<file path="config.mk">
export PLATFORM = ihp-sg13g2
export DESIGN_NAME = shift_add_mult
export DESIGN_NICKNAME = d
export VERILOG_FILES = /design/src/rtl/mult_pkg.sv /design/src/rtl/shift_add_mult_control.sv /design/src/rtl/shift_add_mult.sv
export SDC_FILE = /design/constraint.sdc
export NUM_CORES = 1
export LEC_CHECK = 0
export BUFFER_PORTS_ARGS = -buffer_cell sg13g2_buf_1
export CAP_MARGIN = 10
export CORE_UTILIZATION = 54
export DETAILED_ROUTE_END_ITERATION = 6
export PLACE_DENSITY_LB_ADDON = 0.1
export REMOVE_ABC_BUFFERS = 1
export SLEW_MARGIN = 5
export SYNTH_ARGS = -nofsm -noshare
export SYNTH_HDL_FRONTEND = slang
export SYNTH_HIERARCHICAL = 1
export SYNTH_SLANG_ARGS = --single-unit
export TNS_END_PERCENT = 1
</file>
<file path="constraint.sdc">
create_clock -name clk -period 1.23 [get_ports clk]
set_input_delay 0.123 -clock clk [delete_from_list [all_inputs] [get_ports clk]]
set_output_delay 0.123 -clock clk [all_outputs]
set_load 0.02 [all_outputs]
</file>
<file path="src/rtl/mult_pkg.sv">
// Shared definitions for the shift-and-add multiplier: FSM state encoding and default width.
package mult_pkg;

  localparam int unsigned N_DEFAULT = 4;

  typedef enum logic [1:0] {
    IDLE  = 2'd0,
    ADD   = 2'd1,
    SHIFT = 2'd2,
    DONE  = 2'd3
  } state_t;

endpackage

</file>
<file path="src/rtl/shift_add_mult_control.sv">
// Control FSM for the shift-and-add multiplier: sequences load, add, shift and result capture.
module shift_add_mult_control
  import mult_pkg::*;
#(
  parameter int unsigned CW = 3
) (
  input  logic          clk,
  input  logic          rst,
  input  logic          start,
  input  logic          q_lsb,
  input  logic [CW-1:0] count,
  output logic          load,
  output logic          add_en,
  output logic          shift,
  output logic          cap_product,
  output logic          busy,
  output logic          done
);

  state_t state, state_next;

  // State register with synchronous reset to IDLE.
  always_ff @(posedge clk) begin
    if (rst) state <= IDLE;
    else     state <= state_next;
  end

  // Next-state logic and decoded datapath strobes.
  always_comb begin
    state_next  = state;
    load        = 1'b0;
    add_en      = 1'b0;
    shift       = 1'b0;
    cap_product = 1'b0;
    busy        = 1'b0;
    done        = 1'b0;
    unique case (state)
      IDLE: begin
        if (start) begin
          load       = 1'b1;
          state_next = ADD;
        end
      end
      ADD: begin
        busy       = 1'b1;
        add_en     = q_lsb;
        state_next = SHIFT;
      end
      SHIFT: begin
        busy  = 1'b1;
        shift = 1'b1;
        if (count == CW'(1)) begin
          cap_product = 1'b1;
          state_next  = DONE;
        end else begin
          state_next = ADD;
        end
      end
      DONE: begin
        done       = 1'b1;
        state_next = IDLE;
      end
      default: state_next = IDLE;
    endcase
  end

endmodule

</file>
<file path="src/rtl/shift_add_mult.sv">
// Sequential shift-and-add unsigned multiplier: datapath registers plus control FSM instance.
module shift_add_mult
  import mult_pkg::*;
#(
  parameter int unsigned N  = N_DEFAULT,
  parameter int unsigned CW = $clog2(N + 1)
) (
  input  logic            clk,
  input  logic            rst,
  input  logic            start,
  input  logic [N-1:0]    multiplicando,
  input  logic [N-1:0]    multiplicador,
  output logic [N:0]      regA,
  output logic [N-1:0]    regQ,
  output logic [CW-1:0]   count,
  output logic [2*N-1:0]  product,
  output logic            busy,
  output logic            done
);

  logic [N-1:0] m;
  logic         load;
  logic         add_en;
  logic         shift;
  logic         cap_product;

  shift_add_mult_control #(
    .CW(CW)
  ) u_control (
    .clk         (clk),
    .rst         (rst),
    .start       (start),
    .q_lsb       (regQ[0]),
    .count       (count),
    .load        (load),
    .add_en      (add_en),
    .shift       (shift),
    .cap_product (cap_product),
    .busy        (busy),
    .done        (done)
  );

  // Datapath registers: operand capture, conditional add, right shift and product capture.
  always_ff @(posedge clk) begin
    if (rst) begin
      regA    <= '0;
      regQ    <= '0;
      m       <= '0;
      count   <= '0;
      product <= '0;
    end else if (load) begin
      m     <= multiplicando;
      regQ  <= multiplicador;
      regA  <= '0;
      count <= CW'(N);
    end else if (add_en) begin
      regA <= {1'b0, regA[N-1:0]} + {1'b0, m};
    end else if (shift) begin
      {regA, regQ} <= {1'b0, regA, regQ[N-1:1]};
      count        <= count - CW'(1);
      // Low 2N bits of the post-shift {regA, regQ}; carry bit lands on top.
      if (cap_product) product <= {regA, regQ[N-1:1]};
    end
  end

endmodule

</file>
Word level (Yosys, flattened, before mapping)

Cells that the tools add are included.

Bits in registers: 26
Input bits: 11
Output and inout bits: 22
Word-level logic and storage cells: 44

Add/sub/neg operators: 2
Eq/ne operators: 6
Multiplexer cells: 19
Bitwise logic cells: 2
Reductions and logical operators: 8

Operators with widths:

| cell                                                                | count |
|---|---|
| 4-bit 2-to-1 mux                                                    | 3 |
| 5-bit 2-to-1 mux                                                    | 2 |
| 3-bit 2-to-1 mux                                                    | 3 |
| 1-bit 2-to-1 mux                                                    | 8 |
| 2-bit one-hot mux with 4 select lines                               | 1 |
| 4-bit by 4-bit adder with 5-bit output                              | 1 |
| 2-bit == test (second input constant)                               | 2 |
| 2-bit 2-to-1 mux                                                    | 2 |
| 2-bit inequality test (second input constant)                       | 2 |
| 2-bit AND reduction                                                 | 2 |
| 4-bit AND reduction                                                 | 1 |
| 2-bit nonzero test                                                  | 2 |
| 2-bit OR reduction                                                  | 2 |
| 3-bit by 1-bit == test with 1-bit output (second input constant)    | 1 |
| 3-bit by 1-bit subtractor with 3-bit output (second input constant) | 1 |
| 2-bit by 1-bit == test with 1-bit output (second input constant)    | 1 |
| 2-bit logical NOT                                                   | 1 |
| 1-bit inverter                                                      | 2 |

Logic depth before layout (Yosys ltp)

Gate-level depths: netlist of the first run.

Word-level depth: 5
Depth in mapped cells: 9
Gate-level depth less buffers: 6

Cells and area by module

Netlist of the first run, hierarchy kept.

Modules (own cells, without submodules):

| module                 | times used | cells each | area an instance (um2) | seq. area each (um2) |
|---|---|---|---|---|
| shift_add_mult         | 1          | 135        | 2347.8                 | 1175.7 |
| shift_add_mult_control | 1          | 17         | 219.5                  | 98.0 |

Least setup slack after synthesis of the first run

No wires, ideal clock.

Path kind: register to register
Start: register u_control.state[1]
End: register product[2]
Setup time: 0.126 ns
Arrival: 0.942 ns
Data required time: 1.104 ns
Setup slack: 0.163 ns
Cell stages (with the launch flop): 7
Buffers on the path: 1
Clock period less this slack: 1.067 ns
Path through: dfrbpq_1 > nor2b_2 > nor2b_2 > and3_1 > buf_8 > nand2_2 > a21oi_2

Elaborated cells between the ends (all ways): 10
Classes of those cells: 2 x eq/ne; 4 x mux; 2 x bitwise; 2 x reduce/logical

RTL lines:

| element                              | RTL line                     | text |
|---|---|---|
| start: declaration                   | shift_add_mult_control.sv:20 | `state_t state, state_next;` |
| start signal: assignment             | shift_add_mult_control.sv:25 | `else state <= state_next;` |
| 2-bit == test                        | shift_add_mult_control.sv:37 | `unique case (state)` |
| 1-bit 2-to-1 mux                     | shift_add_mult_control.sv:37 |  |
| named net shift                      | shift_add_mult.sv:24         | `logic shift;` |
| 4-bit AND reduction (no source line) | -                            |  |
| end signal: assignment               | shift_add_mult.sv:62         | `if (cap_product) product <= {regA, regQ[N-1:1]};` |
| end: declaration                     | shift_add_mult.sv:16         | `output logic [2*N-1:0] product,` |

The timed path passes the listed nets, and every way through them passes these cells.
A chain may end at the register's enable or synchronous reset.

Worst setup path in the final report of the first run

Start: register u_control.state[0]
End: register regQ[0]

Longest elaborated chain between the ends: 4
Elaborated cells between the ends (all ways): 10
Classes of those cells: 3 x eq/ne; 4 x mux; 3 x reduce/logical

RTL lines:

| element                                  | RTL line                     | text |
|---|---|---|
| 2-bit by 1-bit == test with 1-bit output | shift_add_mult_control.sv:37 |  |
| 1-bit 2-to-1 mux                         | shift_add_mult_control.sv:37 |  |
| named net add_en                         | shift_add_mult.sv:23         | `logic add_en;` |
| 2-bit inequality test (no source line)   | -                            |  |
| 2-bit AND reduction (no source line)     | -                            |  |
| end signal: assignment                   | shift_add_mult.sv:53         | `regQ <= multiplicador;` |
| end signal: assignment                   | shift_add_mult.sv:59         | `{regA, regQ} <= {1'b0, regA, regQ[N-1:1]};` |
| end: declaration                         | shift_add_mult.sv:14         | `output logic [N-1:0] regQ,` |

The timed path passes the listed nets, and every way through them passes these cells.

==> reports/qor.yml, run 1 <==
grt_pass1_vias: 1190
cts-buffers-inserted: 5
cpPeakStageDelay_ns: 0.24
placement.io_buffers: 32
postCtsHoldBufs: 0
post_drt_via_cell_ratio: 5.110
die_h_microns: 104.0
fillerInstances: 222
critPathKind: "register to register"
fin_setup_tns_ns: 0
fin_crit_ns: 1.126
synth_warnings: 4
crit_path_end_kind: "register"
crit_fanout: 5
power.total_mw: 1.565
synth_seq_cells: 26
cpLargestDelayFamily: "simple AND/OR/NAND/NOR gates"
drive_above_1_share: 0.1514
grt_setup_unrepaired: "no"
relSlewSlack: 0.8825
cp.required_ns: 1.31
worstMarginPinSlew_ns: 0.2945
seqCellArea_sq_mm: 0.001274
clkLatencyLatePin_ns: 0.21
fmax_mhz: 887.8
worstPathArrival_ns: 1.21
setup_violations: 0
hold_path_class: "input pin to register"
synth_area_sq_mm: 0.002567
syn2layout_area_growth_pct: 17.24
slowest_stage: "dfrbpq_1"
initial_core_util: 0.5821
io_pins: 33
nets: 229
ant_nets: 0
final_cell_mix: "buf_1 (40), nand2_1 (27), dfrbpq_1 (26), tiehi (26), a21oi_1 (14)"
period_share: 0.9158
finalInstanceArea_sq_mm: 0.003010
design.core.area_sq_mm: 0.004411
dpl-instance-area_sq_mm: 0.002945
drtPass1Iterations: 4
grt_overflow: 0
grt_max_degree: 9
drc: 0
syn_avg_cell_area_sq_um: 16.89
chipWidth_microns: 104.0
cp.buffers_inverters: 1
final_common_cell: "buf_1"
clkSlewWorstSetupHoldPaths_ns: 0.07
clkSinkCount: 26
nWellTaps: 0
maxCapViolations: 0
cts_tree: "built"
drv_fanout: 0
ir_drop_mv: 4.172
fin_skew_ns: 0.003540
diodes: 0
vias: 1114
powerDensity_mw_per_mm2: 519.8
dieArea_sq_mm: 0.01081
routedWlPerCell_microns: 20.53
maxSlewViolCount: 0
status: "complete, no violations"
start_kind: "register"
htreeDepth: 2
grt_util_all_layers: 0.06157
rows: 17
hold_violations: 0
crit_path_cell_trace: "nand2b_1 -> nor2_1 -> nor2b_2 -> buf_1 -> mux2_2 -> nand2_1 -> a21oi_1"
grt_pass1_wl_microns: 7308
yosysSeqAreaShare: 0.4961
synth_ff_type: "dfrbpq_1"
drt_iter0_markers: 41
drt-total-wl_microns: 4476
clk_path_buf_depth: 2
p_leak_nw: 99.37
antenna_found_initial: 0
hpwlAfterDp_microns: 3607
multi_input_area_sq_mm: 0.001150
ys_types: 27
syn_inst: 152
place_congestion: 0.4970
cts_root_buf: "buf_2"
-- tightest hold or removal path: stages --
cell     delay (ns)
buf_1          0.05
nand2_1        0.03
a21oi_1        0.05
-- cells by family after synthesis --
family / count (synthesis) / share of synthesized area
AND/OR/NAND/NOR: 67 / 0.2226
AO/OA/AOI/OAI: 29 / 0.1244
flip-flops: 26 / 0.4961
buffers and inverters: 13 / 0.05230
XOR/XNOR: 8 / 0.04523
multiplexers: 7 / 0.05371
other: 2 / 0.005654
-- per-stage QoR --
stage          worst slack [ns]  hold slack [ns]  instances  utilization
6_report                 0.1036          0.07754        218       0.6824
5_1_grt                 0.01173          0.05568        218       0.6824
4_1_cts                 0.07107          0.07286        218       0.6804
3_5_place_dp            0.08974           0.3007        211       0.6676
3_3_place_gp             0.1199           0.2947        211       0.6676
2_1_floorplan         -0.008881           0.1729        169            -
-- where the power goes --
group	switching, mW	internal (mW)	total, mW
logic	0.0743	0.0493	0.124
registers	0.0195	1.16	1.18
clock network	0.170	0.0867	0.257
-- path summary, 6_finish.rpt --
check | slack (ns) | from | cells after the start | to
min reg2reg | 0.32 | product[7] | 2 | product[7]
min | 0.08 | multiplicando[0] | 3 | m[0]
max | 0.10 | u_control/state[0] | 7 | regQ[0]
max reg2reg | 0.10 | u_control/state[0] | 7 | regQ[0]
-- layer usage --
metal / share of wire / wire, microns / GRT usage / up-vias
Metal3: 0.43 / 1908 / 0.09761 / 14
Metal5: 0 / 0 / 0 / -
Metal2: 0.56 / 2486 / 0.1560 / 475
Metal1: - / - / - / 625
Metal4: 0.018 / 81 / 0 / 0
-- repair_timing --
action,in CTS,in global routing
setup buffers,0,0
resized for setup,0,4
endpoints found under the setup margin,0,11
endpoints found under the hold margin,0,0
-- registers in the layout (all words and copies together), names as in the netlist --
name             cells
regQ                 4
u_control/state      2
m                    4
count                3
regA                 5
product              8
-- synthesized netlist by cell type (3+ instances only) --
cell	number	share of area
mux2_2	6	0.047
nand2_2	8	0.034
a21oi_1	14	0.049
dfrbpq_1	26	0.50
and2_1	4	0.014
nand2b_1	3	0.011
nor3_1	7	0.025
a21oi_2	8	0.045
nand2_1	27	0.076
inv_1	6	0.013
nor2_1	9	0.025
o21ai_1	4	0.014
xnor2_1	6	0.034
-- area by class of cell --
type,count,share of cell area
Clock inverter,2,0.003617
Inverter,6,0.01085
Multi-Input combinational cell,111,0.3822
Sequential cell,26,0.4231
Timing Repair Buffer,42,0.1025
Tie cell,26,0.06269
Clock buffer,5,0.01507
No activity file was read; power rests on OpenSTA's default activity.
==> run 2: changes to the inputs <==
CORE_UTILIZATION = 45   (was 54)
SKIP_CTS_REPAIR_TIMING = 1   (was unset)
==> run 2 against run 1 <==
Effect of this change: clock power is 33% higher; die area is 13% higher; first-iteration DRC count is 24% higher; design area is 0.60% higher; register-to-register slack better by 0.03 ns; non-clock buffer count stayed put; worst hold slack better by 0.024 ns; critical path depth is 1 lower; sequential share of layout area is 0.25 points lower; power is 5.8% higher; fmax is 2.3% higher; critical path type unchanged; largest power group unchanged; highest routed layer unchanged.
==> reports/qor.yml, run 2 (synthesis results as in run 1) <==
status: "complete, no violations"
finalNonFillerCells: 218
setup_slack_ns: 0.1288
post_drt_via_cell_ratio: 5.115
start_kind: "register"
reg.largest.list: "product: 8 flops, regA: 5 flops"
finalInstanceArea_sq_mm: 0.003028
drc: 0
placement.io_buffers: 32
drv_fanout: 0
switching_share: 0.1688
grt_pass1_wl_microns: 7293
comb_power_share: 0.074
crit_path_end_kind: "register"
diodes: 0
worstMarginPinSlew_ns: 0.2909
slowest_stage: "dfrbpq_1"
vias: 1115
grt_max_degree: 9
crit_top_cell: "buf_1"
routedWlPerCell_microns: 20.02
die_h_microns: 110.5
maxCapViolations: 0
power.total_mw: 1.656
clkSinkCount: 26
hold_path_class: "input pin to register"
hpwlAfterDp_microns: 3541
nets: 229
crit_path_cell_trace: "nand2b_1 -> nor2_1 -> buf_1 -> buf_1 -> o21ai_1 -> nor3_1"
io_pins: 33
syn2layout_area_growth_pct: 17.95
grt_overflow: 0
period_share: 0.8953
fmax_mhz: 908.1
design.core.area_sq_mm: 0.005378
clkSlewWorstSetupHoldPaths_ns: 0.05
fin_crit_ns: 1.101
cpPeakStageDelay_ns: 0.23
ant_nets: 0
dp_slack_ns: 0.09084
final_cell_mix: "buf_1 (42), nand2_1 (27), dfrbpq_1 (26), tiehi (26), a21oi_1 (14)"
dpl-instance-area_sq_mm: 0.002945
place_congestion: 0.4862
p_leak_nw: 156.5
top_register: "product"
final_common_cell: "buf_1"
cts-buffers-inserted: 5
nWellTaps: 0
chipWidth_microns: 110.5
clk_path_buf_depth: 2
critPathKind: "register to register"
antenna_found_initial: 0
setup_violations: 0
drive_above_1_share: 0.1376
hold_violations: 0
cp.required_ns: 1.29
dieArea_sq_mm: 0.01222
p_int_mw: 1.376
cts_tree: "built"
cts_root_buf: "buf_4"
initial_core_util: 0.4774
seqCellArea_sq_mm: 0.001274
ir_drop_mv: 15.19
clkPwrFrac: 0.207
multi_input_area_sq_mm: 0.001145
dp_cells: 211
power.switching_mw: 0.2795
pwr-share-seq: 0.719
largest_reg_flops: 8
powerDensity_mw_per_mm2: 546.9
crit_fanout: 7
fillerInstances: 308
htreeDepth: 2
grt_pass1_vias: 1170
clkLatencyLatePin_ns: 0.19
relSlewSlack: 0.8840
fin_skew_ns: 0.002583
worstPathArrival_ns: 1.16
rows: 19
grt_setup_unrepaired: "no"
drt-total-wl_microns: 4364
drt_iter0_markers: 51
grt_util_all_layers: 0.05284
drtPass1Iterations: 4
maxSlewViolCount: 0
[run 2: critical path, delay by kind of cell (launching register included)]
family          cells  cell delay (ns)
compound gates      1             0.10
buf+inv             2             0.27
flops               1             0.23
simple gates        3             0.37
[run 2: power groups by stage]
stage	combinational (mW)	sequential, mW	clock [mW]
global placement	0.121	1.21	0
CTS	0.123	1.19	0.351
global route	0.139	1.19	0.385
detailed placement	0.123	1.21	0
floorplan	0.0707	1.21	0
finish	0.123	1.19	0.342
[run 2: layout make-up]
type	count	share of cell area
Clock buffer	5	0.02397
Clock inverter	2	0.003595
Inverter	6	0.01078
Timing Repair Buffer	42	0.1007
Tie cell	26	0.06231
Sequential cell	26	0.4206
Multi-Input combinational cell	111	0.3781
[run 2: layer usage]
| layer | vias to the layer above | routed length [microns] | track usage |
|---|---|---|---|
| Metal1 | 625 | - | - |
| Metal4 | 0 | 77 | 0 |
| Metal2 | 477 | 2369 | 0.1364 |
| Metal3 | 13 | 1916 | 0.08191 |
| Metal5 | - | 0 | 0 |
[run 2: per-stage QoR]
step,hold slack [ns],TNS (ns),utilization
after global placement,0.2944,0,0.5476
after detailed placement,0.2996,0,0.5476
after floorplan,0.1729,-0.07105,-
after global routing,0.09454,0,0.5631
final,0.1018,0,0.5631
after CTS,0.09358,0,0.5631
[run 2: path summary, 6_finish.rpt]
check                           from          to  slack, ns  cells past startpoint
setup / recovery  u_control/state[0]     regA[4]       0.13                      6
hold / removal      multiplicando[0]        m[0]       0.10                      3
setup reg to reg  u_control/state[0]     regA[4]       0.13                      6
hold reg to reg           product[5]  product[5]       0.31                      2
==> run 3: changes to the inputs <==
CELL_PAD_IN_SITES_DETAIL_PLACEMENT = 2   (was unset)
CELL_PAD_IN_SITES_GLOBAL_PLACEMENT = 2   (was unset)
CORE_MARGIN = 24   (was unset)
CORE_UTILIZATION = 36   (was 45)
==> run 3 against run 2 <==
Effect of this change: sequential cell count stayed put; clock skew is 0.0026 ns higher; clock power hardly changed; cell count is 0.46% higher; critical endpoint is now product[6].
==> reports/qor.yml, run 3 (synthesis results as in run 1) <==
clkPwrFrac: 0.205
grt_setup_unrepaired: "no"
placement.io_buffers: 32
crit_path_end_kind: "register"
drt_iter0_markers: 43
largest_reg_flops: 8
fin_skew_ns: 0.005201
place_congestion: 0.5005
hp-start: "multiplicando[0]"
comb_power_share: 0.078
crit_path_cell_trace: "nor2b_2 -> nand3_1 -> inv_1 -> and3_1 -> buf_4 -> nand2_2 -> a21oi_2"
critPathKind: "register to register"
clk_path_buf_depth: 2
maxSlewViolCount: 0
vias: 1132
cts_tree: "built"
status: "complete, no violations"
drtPass1Iterations: 3
grt_pass1_vias: 1302
syn2layout_area_growth_pct: 19.01
nWellTaps: 0
fin_crit_ns: 1.123
routedWlPerCell_microns: 24.96
design.core.area_sq_mm: 0.006668
final_cell_mix: "buf_1 (41), nand2_1 (27), tiehi (26)"
crit_fanout: 8
ant_nets: 0
worstPathArrival_ns: 1.19
cts-buffers-inserted: 5
grt_overflow: 0
drv_fanout: 0
fmax_mhz: 890.1
io_pins: 33
power.switching_mw: 0.2870
post_drt_via_cell_ratio: 5.169
grt_pass1_wl_microns: 8827
worstMarginPinSlew_ns: 0.2949
drive_above_1_share: 0.1553
drt-total-wl_microns: 5466
switching_share: 0.1724
grt_max_degree: 9
worstReg2RegStart: "u_control/state[1]"
die_h_microns: 132.5
diodes: 0
drc: 0
clkLatencyLatePin_ns: 0.20
maxCapViolations: 0
top_register: "product"
dieArea_sq_mm: 0.01754
hpwlAfterDp_microns: 4434
start_kind: "register"
fin_util: 0.4582
worstSetupStartpoint: "u_control/state[1]"
antenna_found_initial: 0
htreeDepth: 2
rows: 21
grt_util_all_layers: 0.04511
p_leak_nw: 227.5
ir_drop_mv: 5.072
reg.largest.list: "product: 8 flops, regA: 5 flops"
cp.required_ns: 1.30
nets: 230
period_share: 0.9134
metal3_wirelength_microns: 2234
setup_violations: 0
hold_violations: 0
slowest_stage: "dfrbpq_2"
power.total_mw: 1.665
cpPeakStageDelay_ns: 0.21
initial_core_util: 0.3850
pwr-share-seq: 0.716
metal2_length_microns: 3201
cts_root_buf: "buf_4"
powerDensity_mw_per_mm2: 544.9
chipWidth_microns: 132.5
p_int_mw: 1.378
wl_metal4_microns: 29
final_common_cell: "buf_1"
clkSlewWorstSetupHoldPaths_ns: 0.05
clkSinkCount: 26
hold_path_class: "input pin to register"
relSlewSlack: 0.8824
-- run 3: cell types whose count changed in the layout (fill, tap and decap cells not counted) --
cell | before | now
nor2_1 | 9 | 8
and3_2 | 1 | 0
buf_1 | 42 | 41
nand2b_1 | 3 | 2
buf_4 | 5 | 6
nand2b_2 | 0 | 1
dfrbpq_1 | 26 | 25
nor2_2 | 0 | 1
dfrbpq_2 | 0 | 1
buf_2 | 0 | 1
and3_1 | 1 | 2
-- run 3: power groups by stage --
stage / Clock (mW) / Sequential [mW] / Combinational (mW)
2_1_floorplan: 0 / 1.21 / 0.0707
6_report: 0.342 / 1.19 / 0.130
3_5_place_dp: 0 / 1.21 / 0.129
4_1_cts: 0.357 / 1.19 / 0.131
5_1_grt: 0.393 / 1.19 / 0.148
3_3_place_gp: 0 / 1.21 / 0.124
-- run 3: layout make-up --
type	count	area (sq um)
inverters	6	32.66
tie cells	26	188.7
multi-input cells	111	1154
fillers	461	3612
repair buffers	43	321.1
clock inverters	2	10.89
flip-flops and latches	26	1276
clock buffers	5	72.58
-- run 3: worst paths after layout --
| check | endpoint | slack, ns | depth (start not counted) |
|---|---|---|---|
| hold reg to reg | product[3] | 0.31 | 2 |
| hold / removal | m[0] | 0.09 | 3 |
| setup / recovery | product[6] | 0.11 | 7 |
| setup reg to reg | product[6] | 0.11 | 7 |
-- run 3: worst max-delay path, delay by kind of cell (launching register included) --
family | cells | cell delay, ns
buffers and inverters | 2 | 0.21
and+or+nand+nor | 4 | 0.51
AOI/OAI and AO/OA | 1 | 0.06
DFF | 1 | 0.21
-- run 3: per-layer routing --
layer / up-vias / global-route usage / part of all wire
Metal2: 495 / 0.1183 / 0.59
Metal1: 633 / - / -
Metal5: - / 0 / 0
Metal4: 0 / 0 / 0.0053
Metal3: 4 / 0.06806 / 0.41
-- run 3: metrics by stage --
stage / hold slack [ns] / area (sq um) / setup slack (ns) / cells / setup TNS [ns]
3_5_place_dp: 0.2999 / 2959 / 0.09092 / 212 / 0
6_report: 0.09313 / 3055 / 0.1065 / 219 / 0
4_1_cts: 0.08571 / 3043 / 0.05369 / 219 / 0
3_3_place_gp: 0.2938 / 2959 / 0.1602 / 212 / 0
5_1_grt: 0.08788 / 3055 / 0.02015 / 219 / 0
2_1_floorplan: 0.1729 / 2640 / -0.008881 / 169 / -0.07105
